--- src/rtl/vga_text_ctrl.sv ---
// Text-mode VGA front end: 640x480@60 raster, 70x30 grid of 9x16 cells.
// A three-stage pipeline feeds the character renderer:
//   stage 0  raster counters and incremental cell counters
//   stage 1  text RAM address plus registered cell position
//   stage 2  character code and font coordinates, aligned with the RAM data
// hsync/vsync pass through one extra register so they line up with the
// renderer's own registered pixel output.
module vga_text_ctrl #(
  parameter int H_VIS     = 640,
  parameter int H_FP      = 16,
  parameter int H_SYNC    = 96,
  parameter int H_BP      = 48,
  parameter int V_VIS     = 480,
  parameter int V_FP      = 10,
  parameter int V_SYNC    = 2,
  parameter int V_BP      = 33,
  parameter int CELL_W    = 9,
  parameter int CELL_H    = 16,
  parameter int COLS      = 70,
  parameter int ROWS      = 30,
  parameter int BLINK_DIV = 12500000
) (
  input  logic        pclk,
  input  logic        rst,
  output logic [11:0] vram_addr,
  input  logic [7:0]  vram_data,
  input  logic        cursor_en,
  input  logic [6:0]  cur_col,
  input  logic [4:0]  cur_row,
  output logic [7:0]  char,
  output logic [3:0]  h_font,
  output logic [3:0]  v_font,
  output logic        c_valid,
  output logic        cursor,
  output logic [6:0]  h_cur,
  output logic [4:0]  v_cur,
  output logic        clk_1s,
  output logic        hsync,
  output logic        vsync,
  output logic        frame_start
);

  localparam int H_TOTAL  = H_VIS + H_FP + H_SYNC + H_BP;
  localparam int V_TOTAL  = V_VIS + V_FP + V_SYNC + V_BP;
  localparam int HCW      = $clog2(H_TOTAL);
  localparam int VCW      = $clog2(V_TOTAL);
  localparam int GRID_W   = COLS * CELL_W;
  localparam int GRID_H   = ROWS * CELL_H;
  localparam int HS_START = H_VIS + H_FP;
  localparam int HS_END   = H_VIS + H_FP + H_SYNC;
  localparam int VS_START = V_VIS + V_FP;
  localparam int VS_END   = V_VIS + V_FP + V_SYNC;
  localparam int BCW      = ($clog2(BLINK_DIV) < 1) ? 1 : $clog2(BLINK_DIV);

  // Stage 0 state
  logic [HCW-1:0] r_h_cnt;
  logic [VCW-1:0] r_v_cnt;
  logic [3:0]     r_hf;
  logic [6:0]     r_col;
  logic [3:0]     r_vf;
  logic [4:0]     r_row;
  logic [11:0]    r_row_base;

  // Stage 1 state
  logic [11:0]    r_vram_addr;
  logic [3:0]     r_hf_s1;
  logic [3:0]     r_vf_s1;
  logic [6:0]     r_col_s1;
  logic [4:0]     r_row_s1;
  logic           r_valid_s1;
  logic           r_fs_s1;

  // Stage 2 state (char-side outputs)
  logic [7:0]     r_char;
  logic [3:0]     r_h_font;
  logic [3:0]     r_v_font;
  logic [6:0]     r_h_cur;
  logic [4:0]     r_v_cur;
  logic           r_c_valid;
  logic           r_cursor;
  logic           r_frame_start;

  // Sync delay line, three registers deep
  logic           r_hs_s1, r_hs_s2, r_hs_s3;
  logic           r_vs_s1, r_vs_s2, r_vs_s3;

  // Blink divider
  logic [BCW-1:0] r_blink_cnt;
  logic           r_clk_1s;

  // Stage 0 decodes
  logic w_h_end, w_v_end, w_hf_end, w_vf_end;
  logic w_in_grid, w_hs_n, w_vs_n, w_origin, w_blink_end;

  // Wrap detection, grid membership and sync decode on the raw counters
  always_comb begin
    w_h_end     = (r_h_cnt == HCW'(H_TOTAL - 1));
    w_v_end     = (r_v_cnt == VCW'(V_TOTAL - 1));
    w_hf_end    = (r_hf == 4'(CELL_W - 1));
    w_vf_end    = (r_vf == 4'(CELL_H - 1));
    w_in_grid   = (r_h_cnt < HCW'(GRID_W)) && (r_v_cnt < VCW'(GRID_H));
    w_hs_n      = !((r_h_cnt >= HCW'(HS_START)) && (r_h_cnt < HCW'(HS_END)));
    w_vs_n      = !((r_v_cnt >= VCW'(VS_START)) && (r_v_cnt < VCW'(VS_END)));
    w_origin    = (r_h_cnt == '0) && (r_v_cnt == '0);
    w_blink_end = (r_blink_cnt == BCW'(BLINK_DIV - 1));
  end

  // Stage 0: raster position and incremental cell counters (no dividers)
  always_ff @(posedge pclk) begin
    if (rst) begin
      r_h_cnt    <= '0;
      r_v_cnt    <= '0;
      r_hf       <= '0;
      r_col      <= '0;
      r_vf       <= '0;
      r_row      <= '0;
      r_row_base <= '0;
    end else if (w_h_end) begin
      r_h_cnt <= '0;
      r_hf    <= '0;
      r_col   <= '0;
      if (w_v_end) begin
        r_v_cnt    <= '0;
        r_vf       <= '0;
        r_row      <= '0;
        r_row_base <= '0;
      end else begin
        r_v_cnt <= r_v_cnt + 1'b1;
        if (w_vf_end) begin
          r_vf       <= '0;
          r_row      <= r_row + 1'b1;
          r_row_base <= r_row_base + 12'(COLS);
        end else begin
          r_vf <= r_vf + 1'b1;
        end
      end
    end else begin
      r_h_cnt <= r_h_cnt + 1'b1;
      if (w_hf_end) begin
        r_hf  <= '0;
        r_col <= r_col + 1'b1;
      end else begin
        r_hf <= r_hf + 1'b1;
      end
    end
  end

  // Stage 1: issue the text RAM read and carry the cell position with it
  always_ff @(posedge pclk) begin
    if (rst) begin
      r_vram_addr <= '0;
      r_hf_s1     <= '0;
      r_vf_s1     <= '0;
      r_col_s1    <= '0;
      r_row_s1    <= '0;
      r_valid_s1  <= 1'b0;
      r_fs_s1     <= 1'b0;
    end else begin
      r_vram_addr <= r_row_base + {5'b0, r_col};
      r_hf_s1     <= r_hf;
      r_vf_s1     <= r_vf;
      r_col_s1    <= r_col;
      r_row_s1    <= r_row;
      r_valid_s1  <= w_in_grid;
      r_fs_s1     <= w_origin;
    end
  end

  // Stage 2: capture RAM data alongside the matching cell position
  always_ff @(posedge pclk) begin
    if (rst) begin
      r_char        <= '0;
      r_h_font      <= '0;
      r_v_font      <= '0;
      r_h_cur       <= '0;
      r_v_cur       <= '0;
      r_c_valid     <= 1'b0;
      r_cursor      <= 1'b0;
      r_frame_start <= 1'b0;
    end else begin
      r_char        <= vram_data;
      r_h_font      <= r_hf_s1;
      r_v_font      <= r_vf_s1;
      r_h_cur       <= r_col_s1;
      r_v_cur       <= r_row_s1;
      r_c_valid     <= r_valid_s1;
      // Out-of-range cursor coordinates never match a valid cell.
      r_cursor      <= cursor_en & r_valid_s1 & (r_col_s1 == cur_col) & (r_row_s1 == cur_row);
      r_frame_start <= r_fs_s1;
    end
  end

  // Sync delay line: one register beyond the char side for the renderer
  always_ff @(posedge pclk) begin
    if (rst) begin
      r_hs_s1 <= 1'b1;
      r_hs_s2 <= 1'b1;
      r_hs_s3 <= 1'b1;
      r_vs_s1 <= 1'b1;
      r_vs_s2 <= 1'b1;
      r_vs_s3 <= 1'b1;
    end else begin
      r_hs_s1 <= w_hs_n;
      r_hs_s2 <= r_hs_s1;
      r_hs_s3 <= r_hs_s2;
      r_vs_s1 <= w_vs_n;
      r_vs_s2 <= r_vs_s1;
      r_vs_s3 <= r_vs_s2;
    end
  end

  // Free-running blink divider, unrelated to the raster
  always_ff @(posedge pclk) begin
    if (rst) begin
      r_blink_cnt <= '0;
      r_clk_1s    <= 1'b0;
    end else if (w_blink_end) begin
      r_blink_cnt <= '0;
      r_clk_1s    <= ~r_clk_1s;
    end else begin
      r_blink_cnt <= r_blink_cnt + 1'b1;
    end
  end

  assign vram_addr   = r_vram_addr;
  assign char        = r_char;
  assign h_font      = r_h_font;
  assign v_font      = r_v_font;
  assign h_cur       = r_h_cur;
  assign v_cur       = r_v_cur;
  assign c_valid     = r_c_valid;
  assign cursor      = r_cursor;
  assign frame_start = r_frame_start;
  assign hsync       = r_hs_s3;
  assign vsync       = r_vs_s3;
  assign clk_1s      = r_clk_1s;

endmodule

--- config.mk ---
export PLATFORM = ihp-sg13g2
export DESIGN_NAME = vga_text_ctrl
export DESIGN_NICKNAME = d
export VERILOG_FILES = /design/src/rtl/vga_text_ctrl.sv
export SDC_FILE = /design/constraint.sdc
export NUM_CORES = 1
export LEC_CHECK = 0
export ABC_AREA = 1
export BUFFER_PORTS_ARGS = -buffer_cell sg13g2_buf_4
export CAP_MARGIN = 20
export CORE_UTILIZATION = 40
export DETAILED_ROUTE_END_ITERATION = 16
export HOLD_SLACK_MARGIN = 0.08
export PLACE_DENSITY = 0.73
export SYNTH_ARGS = -nofsm -noshare
export SYNTH_HDL_FRONTEND = slang
export SYNTH_SLANG_ARGS = --single-unit
export TNS_END_PERCENT = 100
--- constraint.sdc ---
create_clock -name pclk -period 1.6 [get_ports pclk]
set_input_delay 0.32 -clock pclk [delete_from_list [all_inputs] [get_ports pclk]]
set_output_delay 0.32 -clock pclk [all_outputs]
set_load 0.005 [all_outputs]
==> results of run 1 <==
-- cells in the final DEF, fill, tap and decap left out --
| master | synthesis | layout |
|---|---|---|
| dlygate4sd3_1 | 0 | 7 |
| nor2b_1 | 40 | 39 |
| a21oi_1 | 28 | 23 |
| nand2_2 | 6 | 14 |
| nor4_1 | 6 | 6 |
| buf_2 | 1 | 15 |
| nand2_1 | 50 | 42 |
| a22oi_1 | 4 | 4 |
| dfrbpq_1 | 146 | 142 |
| nand4_1 | 7 | 7 |
| and2_2 | 0 | 2 |
| a21oi_2 | 1 | 6 |
| nor3_2 | 5 | 17 |
| nand3_1 | 19 | 19 |
| nor3_1 | 71 | 59 |
| nand2b_1 | 7 | 7 |
| and2_1 | 6 | 4 |
| buf_4 | 0 | 69 |
| inv_4 | 1 | 2 |
| o21ai_1 | 21 | 21 |
| buf_16 | 0 | 16 |
| dfrbpq_2 | 0 | 4 |
| and3_1 | 4 | 4 |
| buf_1 | 13 | 76 |
| nor2b_2 | 5 | 6 |
| buf_8 | 0 | 35 |
| a221oi_1 | 3 | 3 |
| nor2_1 | 115 | 107 |
| inv_1 | 90 | 99 |
| xnor2_1 | 7 | 7 |
| inv_2 | 3 | 7 |
| tiehi | 1 | 146 |
| nor2_2 | 2 | 10 |
-- timing repair --
action | in CTS | in global routing
endpoints found under the setup margin | 11 | 58
hold buffers | 4 | 3
gates resized for setup | 8 | 54
pin swaps | 11 | 25
setup buffers | 40 | 29
endpoints found under the hold margin | 4 | 3
-- logic make-up (layout without fill, tap and decap cells) --
family,count (synthesis),in the layout,synth area share [%]
DFF,146,146,63.0
buffers and inverters,108,326,5.51
AOI/OAI and AO/OA,57,57,4.81
xor gates and xnor gates,7,7,0.895
and+or+nand+nor,343,343,25.7
other,1,146,0.0639
-- final timing paths --
path	from	end	slack, ns	cells past startpoint
setup / recovery	r_blink_cnt[0]$_SDFF_PP0_	r_blink_cnt[19]$_SDFF_PP0_	-0.01	13
hold / removal	vram_data[5]	char[5]$_SDFF_PP0_	0.11	2
setup reg to reg	r_blink_cnt[0]$_SDFF_PP0_	r_blink_cnt[19]$_SDFF_PP0_	-0.01	13
hold reg to reg	r_vf_s1[1]$_SDFF_PP0_	v_font[1]$_SDFF_PP0_	0.25	1
-- through the flow --
stage	area (sq um)	hold WS, ns	setup slack, ns	utilization, %	setup TNS, ns
floorplan	12400	0.246	0.0277	-	0
global placement	13600	0.247	0.0208	48.6	0
detailed placement	13600	0.249	-0.0631	48.6	-0.235
CTS	15500	0.0842	-0.0102	55.6	-0.0102
global route	15900	0.0872	-0.158	57.0	-3.03
finish	15900	0.110	-0.0139	57.0	-0.0239
-- power groups by stage --
| stage | Combinational [mW] | Clock (mW) | Sequential, mW |
|---|---|---|---|
| final | 0.205 | 4.28 | 4.98 |
| after CTS | 0.186 | 4.33 | 4.98 |
| after floorplan | 0.0966 | 0 | 5.01 |
| after global routing | 0.233 | 4.50 | 4.98 |
| after global placement | 0.172 | 0 | 5.01 |
| after detailed placement | 0.174 | 0 | 5.01 |
-- metal layers --
metal   part of all wire (%)  vias up  GRT usage (%)
Metal5                     0        -              0
Metal4                   2.2        0         0.0646
Metal3                    39       67           9.14
Metal2                    59     2211           17.2
Metal1                     -     2820              -
-- final cells by class --
class                           instances  area [sq um]  area share [%]
Clock buffer                           49          1500            9.44
Clock inverter                         14          76.2           0.478
Inverter                               94           535            3.36
Multi-Input combinational cell        407          3750            23.5
Sequential cell                       146          7160            44.9
Tie cell                              146          1060            6.65
Timing Repair Buffer                  169          1850            11.6
-- flip-flops by register name (all words and copies together) (netlist names), 5 cells and up --
name	cells
char	8
r_v_cnt	10
vram_addr	12
r_row_s1	5
r_col	7
r_h_cnt	10
v_cur	5
r_row	5
h_cur	7
r_blink_cnt	24
r_col_s1	6
r_row_base	11
==> out/metrics.yaml, run 1 <==
globalRouteOverflowTotal: 0
fp.dieH_um: 203
p_comb_share_pct: 2.2
clockBufferDepth: 3
taps: 0
grt_pass1_wl_um: 30900
layout.nets: 1036
gr-usage-all-layers_pct: 6.37
drt_wl_total_um: 19600
worst-setup-path-type: "register to register"
ioPinCount: 69
slew_viol_final: 0
fin_crit_ns: 1.61
start_util_pct: 40.6
fill_cells: 1466
vias_per_cell: 4.97
synth_cell_types: 27
synth_commonest_cells: "dfrbpq_1 (146), nor2_1 (115), inv_1 (90)"
p_leak_nw: 856
setup_viol: 4
layout-drive-gt1-share_pct: 19.8
numClockSinks: 146
period_share_pct: 101
grt_start_max_net_pins: 17
cp_max_fo: 8
rsz0062_at_grt: "true"
die_area_sq_um: 41400
diodes: 0
p_switching_mw: 1.42
max_freq_ghz: 0.620
first_global_vias: 5073
dp_hpwl_um: 13000
sequentialPowerShare_pct: 52.6
drc_errors: 0
path_clk_slew_ns: 0.03
internal_power_mw: 8.04
start_kind: "register"
drt_iter0_drc: 214
tightest_slew_ns: 0.315
antenna_left: 0
critPathBufInv: 2
rows: 44
antenna_found_initial: 0
fp.dieW_um: 203
synth_top_area_cell: "dfrbpq_1"
p_total_mw: 9.46
drt-metal2-wl_um: 11500
ys_seq_elements: 146
core_area_sq_um: 27900
cts_root_buffer: "buf_8"
drv_cap: 0
hold_class: "input pin to register"
synth_ff_type: "dfrbpq_1"
avgSynthCellArea_sq_um: 17.1
cp_data_arrival_time_ns: 1.86
clkPwrFrac_pct: 45.2
cts_tree: "done"
crit_family: "simple AND/OR/NAND/NOR gates"
violations: "max-fanout violations, negative setup slack"
vias: 5098
clock_skew_ns: 0.0125
drv_fanout: 1
synth_top_area_share_pct: 63.0
syn2layout_area_growth_pct: 40.3
synth.most_common_cell: "dfrbpq_1"
seq_area_frac_synth_pct: 63.0
wl_metal3_um: 7680
crit_slowest_cell: "dfrbpq_2"
port_buffers: 68
relSlewSlack_pct: 87.4
cts_made_buffers: 49
irDropWorstVdd_mv: 7.43
p_per_area_nw_per_um2: 594
synthCells: 662
syn_area_sq_um: 11400
finalHoldViolCount: 0
end_kind: "register"
worst_slack_ns: -0.0139
avgRoutedWirePerCell_um: 19.1
wl_metal4_um: 427
path_cells: "nand2_2, nor3_2, nand4_1, nor3_2, nand3_1, nor3_2, nand3_1, nor3_2, buf_8, inv_4, nor2b_2, nor2_2, nor2_1"
p_sw_share_pct: 15.0
status: "complete, but fails checks"
routabilityCongestion: 0.495
firstDrtPassIters: 4
fin_cells: 1025
synth_area_leaders: "dfrbpq_1 (63%), nor2_1 (7.4%), nor3_1 (5.7%), inv_1 (4.3%), nand2_1 (3.2%)"
ys_warn_count: 1
worst_path_largest_cell_delay_ns: 0.19
dp_cells: 898
htreeDepth: 5
worst_path_most_repeated_cell: "nor3_2"
clk_latency_ns: 0.37
worstPathRequired_ns: 1.85
No activity file was read; power rests on OpenSTA's default activity.
==> inputs of run 2 (changes only) <==
--- a/config.mk
+++ b/config.mk
@@ -12,6 +12,7 @@
 export DETAILED_ROUTE_END_ITERATION = 16
 export HOLD_SLACK_MARGIN = 0.08
 export PLACE_DENSITY = 0.73
+export SETUP_SLACK_MARGIN = 0.05
 export SYNTH_ARGS = -nofsm -noshare
 export SYNTH_HDL_FRONTEND = slang
 export SYNTH_SLANG_ARGS = --single-unit
==> run 2 against run 1 <==
Net effect:
- the flow finishes with violations (max-fanout violations)
- register-to-register slack better by 0.05 ns
- sequential share of layout area down 0.46 points
- critical path depth up 4
- non-clock buffer count up 7
- setup slack better by 0.052 ns
- die area unchanged
- combinational power down 2%
- total power about the same
- maximum frequency up 3.4%
- wire length up 3.2%
- count of clock-buffer cells in the layout unchanged
- largest power group unchanged
- highest routed layer unchanged
==> out/metrics.yaml, run 2 (synthesis results as in run 1) <==
status: "complete, but fails checks"
violations: "max-fanout violations"
drt_iter0_drc: 218
core_area_sq_um: 27900
holdWs_ns: 0.107
drt_wl_total_um: 20300
start_kind: "register"
drt-metal2-wl_um: 12000
syn2layout_area_growth_pct: 41.9
seq_area_sq_um: 7170
cts_root_buffer: "buf_8"
highest_layer: "Metal4"
layout-drive-gt1-share_pct: 22.1
antenna_left: 0
period_share_pct: 97.6
final_common_cell: "tiehi"
rows: 44
multi_input_area_sq_um: 3850
relSlewSlack_pct: 90.8
fp.dieW_um: 203
fin_cells: 1032
start_util_pct: 40.6
finalHoldViolCount: 0
clock_skew_ns: 0.00965
firstDrtPassIters: 6
antenna_found_initial: 0
drv_fanout: 1
path_clk_slew_ns: 0.03
max_freq_ghz: 0.640
die_area_sq_um: 41400
p_per_area_nw_per_um2: 587
taps: 0
vias_per_cell: 4.97
crit_path_start: "r_h_cnt[1]$_SDFF_PP0_"
setup_viol: 0
hold_class: "input pin to register"
gr-usage-all-layers_pct: 6.51
largest_register_ffs: 24
diodes: 0
layout.nets: 1043
globalRouteOverflowTotal: 0
cp_data_arrival_time_ns: 1.80
p_total_mw: 9.46
worstPathRequired_ns: 1.84
worst-setup-path-type: "register to register"
holdCritStartpoint: "vram_data[6]"
end_kind: "register"
numClockSinks: 146
p_leak_nw: 850
wl_metal3_um: 7830
grt_start_max_net_pins: 17
fp.dieH_um: 203
dp_hpwl_um: 13200
reg2reg_from: "r_h_cnt[1]$_SDFF_PP0_"
cp_max_fo: 3
regMostFlops: "r_blink_cnt"
ioPinCount: 69
dp_cells: 895
routabilityCongestion: 0.494
clk_latency_ns: 0.37
grt_pass1_wl_um: 31400
tightest_slew_ns: 0.231
vias: 5130
cts_made_buffers: 49
fin_crit_ns: 1.56
clockBufferDepth: 3
port_buffers: 68
drv_cap: 0
mostFrequentLayoutCells: "tiehi (146), dfrbpq_1 (139), nor2_1 (103), inv_1 (99), buf_1 (81)"
cts_tree: "done"
wl_metal4_um: 433
irDropWorstVdd_mv: 7.91
rsz0062_at_grt: "true"
slew_viol_final: 0
fill_cells: 1460
htreeDepth: 5
first_global_vias: 5083
drc_errors: 0
avgRoutedWirePerCell_um: 19.6
==> run 2: cell types whose count changed in the layout (fill, tap and decap cells not counted), moves of 3 or more <==
| cell | before | now |
|---|---|---|
| nor3_1 | 59 | 56 |
| nand2_2 | 14 | 21 |
| nor2_2 | 10 | 14 |
| a21oi_1 | 23 | 19 |
| nand2_1 | 42 | 35 |
| nor2_1 | 107 | 103 |
| buf_1 | 76 | 81 |
| dfrbpq_2 | 4 | 7 |
| dfrbpq_1 | 142 | 139 |
| a21oi_2 | 6 | 10 |
| nor3_2 | 17 | 20 |
==> run 2: layer usage <==
layer	vias to the layer above	track usage (%)
Metal5	-	0
Metal4	0	0.0538
Metal3	85	9.23
Metal2	2224	17.8
Metal1	2821	-
==> run 2: report_power, final <==
group | switching, mW | internal, mW
Clock | 1.30 | 2.99
Sequential | 0.0112 | 4.97
Combinational | 0.118 | 0.0824
Total | 1.43 | 8.04
==> run 2: repair_timing <==
action,4_1_cts,5_1_grt
setup endpoints to repair,19,54
hold endpoints to repair,4,2
setup buffers,50,37
pin swaps,6,30
hold buffers,4,2
gates resized for setup,12,77
==> run 2: worst paths after layout <==
check	endpoint	slack, ns	cells past startpoint
worst min register to register	v_font[3]$_SDFF_PP0_	0.25	1
worst max-delay path	r_v_cnt[8]$_SDFFE_PP0P_	0.04	17
worst min-delay path	char[6]$_SDFF_PP0_	0.11	2
worst max register to register	r_v_cnt[8]$_SDFFE_PP0P_	0.04	17
==> run 2: stage by stage <==
stage	area (sq um)	setup WS [ns]	TNS, ns	utilization [%]
after detailed placement	13500	-0.0167	-0.0204	48.5
after global routing	16100	-0.120	-1.16	57.7
after floorplan	12400	0.0315	0	-
after global placement	13500	0.0461	0	48.5
final	16100	0.0386	0	57.7
after CTS	15600	0.0343	0	55.8
==> run 2: cell type report <==
| class | count | share of cell area (%) |
|---|---|---|
| Sequential cell | 146 | 44.5 |
| Multi-Input combinational cell | 407 | 23.9 |
| Timing Repair Buffer | 176 | 11.9 |
| Clock buffer | 49 | 9.34 |
| Tie cell | 146 | 6.58 |
| Inverter | 94 | 3.32 |
| Clock inverter | 14 | 0.473 |
==> run 2: critical path, cell delays in order, from the launching register on <==
cell and delay (ns):
dfrbpq_2 0.19, nand2_2 0.06, nor2b_2 0.08, nand2_2 0.07
nor2_2 0.08, nand2_2 0.07, nor3_2 0.11, buf_1 0.10
inv_2 0.03, nor2b_2 0.06, nand2_2 0.07, nor3_2 0.09
nand2_2 0.08, nor2_2 0.08, nand2_2 0.07, nor2_2 0.08
nor2_1 0.04, nor3_1 0.07
==> inputs of run 3 (changes only) <==
--- a/config.mk
+++ b/config.mk
@@ -8,10 +8,11 @@
 export ABC_AREA = 1
 export BUFFER_PORTS_ARGS = -buffer_cell sg13g2_buf_4
 export CAP_MARGIN = 20
-export CORE_UTILIZATION = 40
+export CORE_UTILIZATION = 41
 export DETAILED_ROUTE_END_ITERATION = 16
 export HOLD_SLACK_MARGIN = 0.08
-export PLACE_DENSITY = 0.73
+export PLACE_DENSITY = 0.74
+export REMOVE_ABC_BUFFERS = 1
 export SETUP_SLACK_MARGIN = 0.05
 export SYNTH_ARGS = -nofsm -noshare
 export SYNTH_HDL_FRONTEND = slang
==> run 3 against run 2 <==
Net effect:
- clock skew fell by 0.0038 ns
- global-route usage barely moved
- the run ends with max-fanout violations, negative setup slack unresolved
- register-to-register slack got worse by 0.04 ns
- largest cell class unchanged
- non-clock buffer count fell by 2
- total power fell by 0.38%
- flip-flop and latch count did not move
- critical path type unchanged
- setup slack got worse by 0.043 ns
- worst hold slack improved by 0.0043 ns
- critical endpoint unchanged
- core utilization rose by 1.6 points
- design area fell by 0.70%
==> out/metrics.yaml, run 3 (synthesis results as in run 1) <==
status: "complete, but fails checks"
violations: "max-fanout violations, negative setup slack"
worst_slack_ns: -0.00430
cts_root_buffer: "buf_8"
max_freq_ghz: 0.623
numClockSinks: 146
largest_register_ffs: 24
layout.nets: 1041
crit_family: "simple AND/OR/NAND/NOR gates"
fp.dieH_um: 201
fin_crit_ns: 1.60
hold_class: "input pin to register"
relSlewSlack_pct: 84.4
htreeDepth: 5
layout-drive-gt1-share_pct: 21.4
first_global_vias: 5047
worst-setup-path-type: "register to register"
vias_per_cell: 4.88
fin_cells: 1030
drt-metal2-wl_um: 11700
port_buffers: 68
drt_wl_total_um: 19900
cp_max_fo: 3
fp.dieW_um: 201
end_kind: "register"
critPathBufInv: 2
setup_tns_ns: -0.00430
gr-usage-all-layers_pct: 6.53
drc_errors: 0
antenna_found_initial: 0
ioPinCount: 69
slew_viol_final: 0
final_common_cell: "tiehi"
crit_slowest_cell: "dfrbpq_2"
dp_cells: 904
avgRoutedWirePerCell_um: 19.3
cts_made_buffers: 49
p_total_mw: 9.43
wl_metal4_um: 586
worstPathRequired_ns: 1.83
routabilityCongestion: 0.441
path_cells: "nand2_2, nor2b_2, nand2_2, nor2_2, nand2_2, nor3_2, buf_2, inv_2, nor2b_2, nand2_2, nor3_2, nand2_2, nor2_2, nand2_2, nor2_2, nor2_2, nor3_2"
mostFrequentLayoutCells: "tiehi (146), dfrbpq_1 (137), nor2_1 (106), inv_1 (98), buf_1 (84)"
worst_path_most_repeated_cell: "nand2_2"
grt_start_max_net_pins: 17
rows: 43
regMostFlops: "r_blink_cnt"
grt_pass1_wl_um: 30800
p_per_area_nw_per_um2: 589
worst_path_largest_cell_delay_ns: 0.19
vias: 5027
diodes: 0
start_util_pct: 42.1
p_leak_nw: 794
drv_cap: 0
path_clk_slew_ns: 0.03
globalRouteOverflowTotal: 0
clk_latency_ns: 0.37
setup_viol: 1
finalHoldViolCount: 0
tightest_slew_ns: 0.390
wl_metal3_um: 7560
drt_iter0_drc: 204
firstDrtPassIters: 4
antenna_left: 0
syn2layout_area_growth_pct: 40.9
cp_data_arrival_time_ns: 1.84
fill_cells: 1395
drv_fanout: 1
core_area_sq_um: 27000
dp_hpwl_um: 14000
clock_skew_ns: 0.00589
period_share_pct: 100
start_kind: "register"
rsz0062_at_grt: "true"
irDropWorstVdd_mv: 4.68
cts_tree: "done"
die_area_sq_um: 40600
taps: 0
clockBufferDepth: 3
==> run 3: cell count changes in the layout (fill, tap and decap cells not counted), sizes merged <==
cell         delta
dlygate4sd3     -2
==> run 3: per-stage QoR <==
step                      instance area [sq um]  worst slack [ns]  hold slack (ns)  utilization (%)
after global placement                    13600            0.0610            0.248             50.5
final                                     16000          -0.00430            0.112             59.3
after CTS                                 15500            0.0362           0.0806             57.6
after floorplan                           12300            -0.179            0.243                -
after detailed placement                  13600           -0.0153            0.252             50.5
after global routing                      16000            -0.114           0.0812             59.3
==> run 3: final timing paths <==
path | start | end | cells past startpoint | slack, ns
hold reg to reg | r_hf_s1[0]$_SDFF_PP0_ | h_font[0]$_SDFF_PP0_ | 1 | 0.26
setup reg to reg | r_h_cnt[1]$_SDFF_PP0_ | r_v_cnt[8]$_SDFFE_PP0P_ | 17 | -0.004
hold / removal | vram_data[4] | char[4]$_SDFF_PP0_ | 2 | 0.11
setup / recovery | r_h_cnt[1]$_SDFF_PP0_ | r_v_cnt[8]$_SDFFE_PP0P_ | 17 | -0.004
==> run 3: report_power, final <==
part | total [mW] | switching, mW | internal (mW)
sequential | 4.98 | 0.0105 | 4.97
combinational | 0.196 | 0.114 | 0.0815
clock | 4.25 | 1.27 | 2.99
==> run 3: final cells by class <==
cell class              instances  area [sq um]  area share, %
repair buffers                174          1850           11.5
flip-flops and latches        146          7170           44.8
multi-input cells             407          3810           23.8
tie cells                     146          1060           6.62
clock inverters                14          76.2          0.476
clock buffers                  49          1500           9.40
inverters                      94           537           3.36
==> run 3: what timing repair did <==
item                                    in CTS  in global routing
endpoints found under the hold margin        0                  4
endpoints found under the setup margin      15                 57
setup buffers                               43                 24
gates cloned                                 0                  0
resized for setup                            9                 66
hold buffers                                 0                  4
pin swaps                                    5                 23
==> run 3: routing by layer <==
| metal | share of wire (%) | up-vias | GRT usage [%] |
|---|---|---|---|
| Metal5 | 0 | - | 0 |
| Metal4 | 2.9 | 0 | 0.0221 |
| Metal3 | 38 | 81 | 9.53 |
| Metal2 | 59 | 2127 | 17.4 |
| Metal1 | - | 2819 | - |
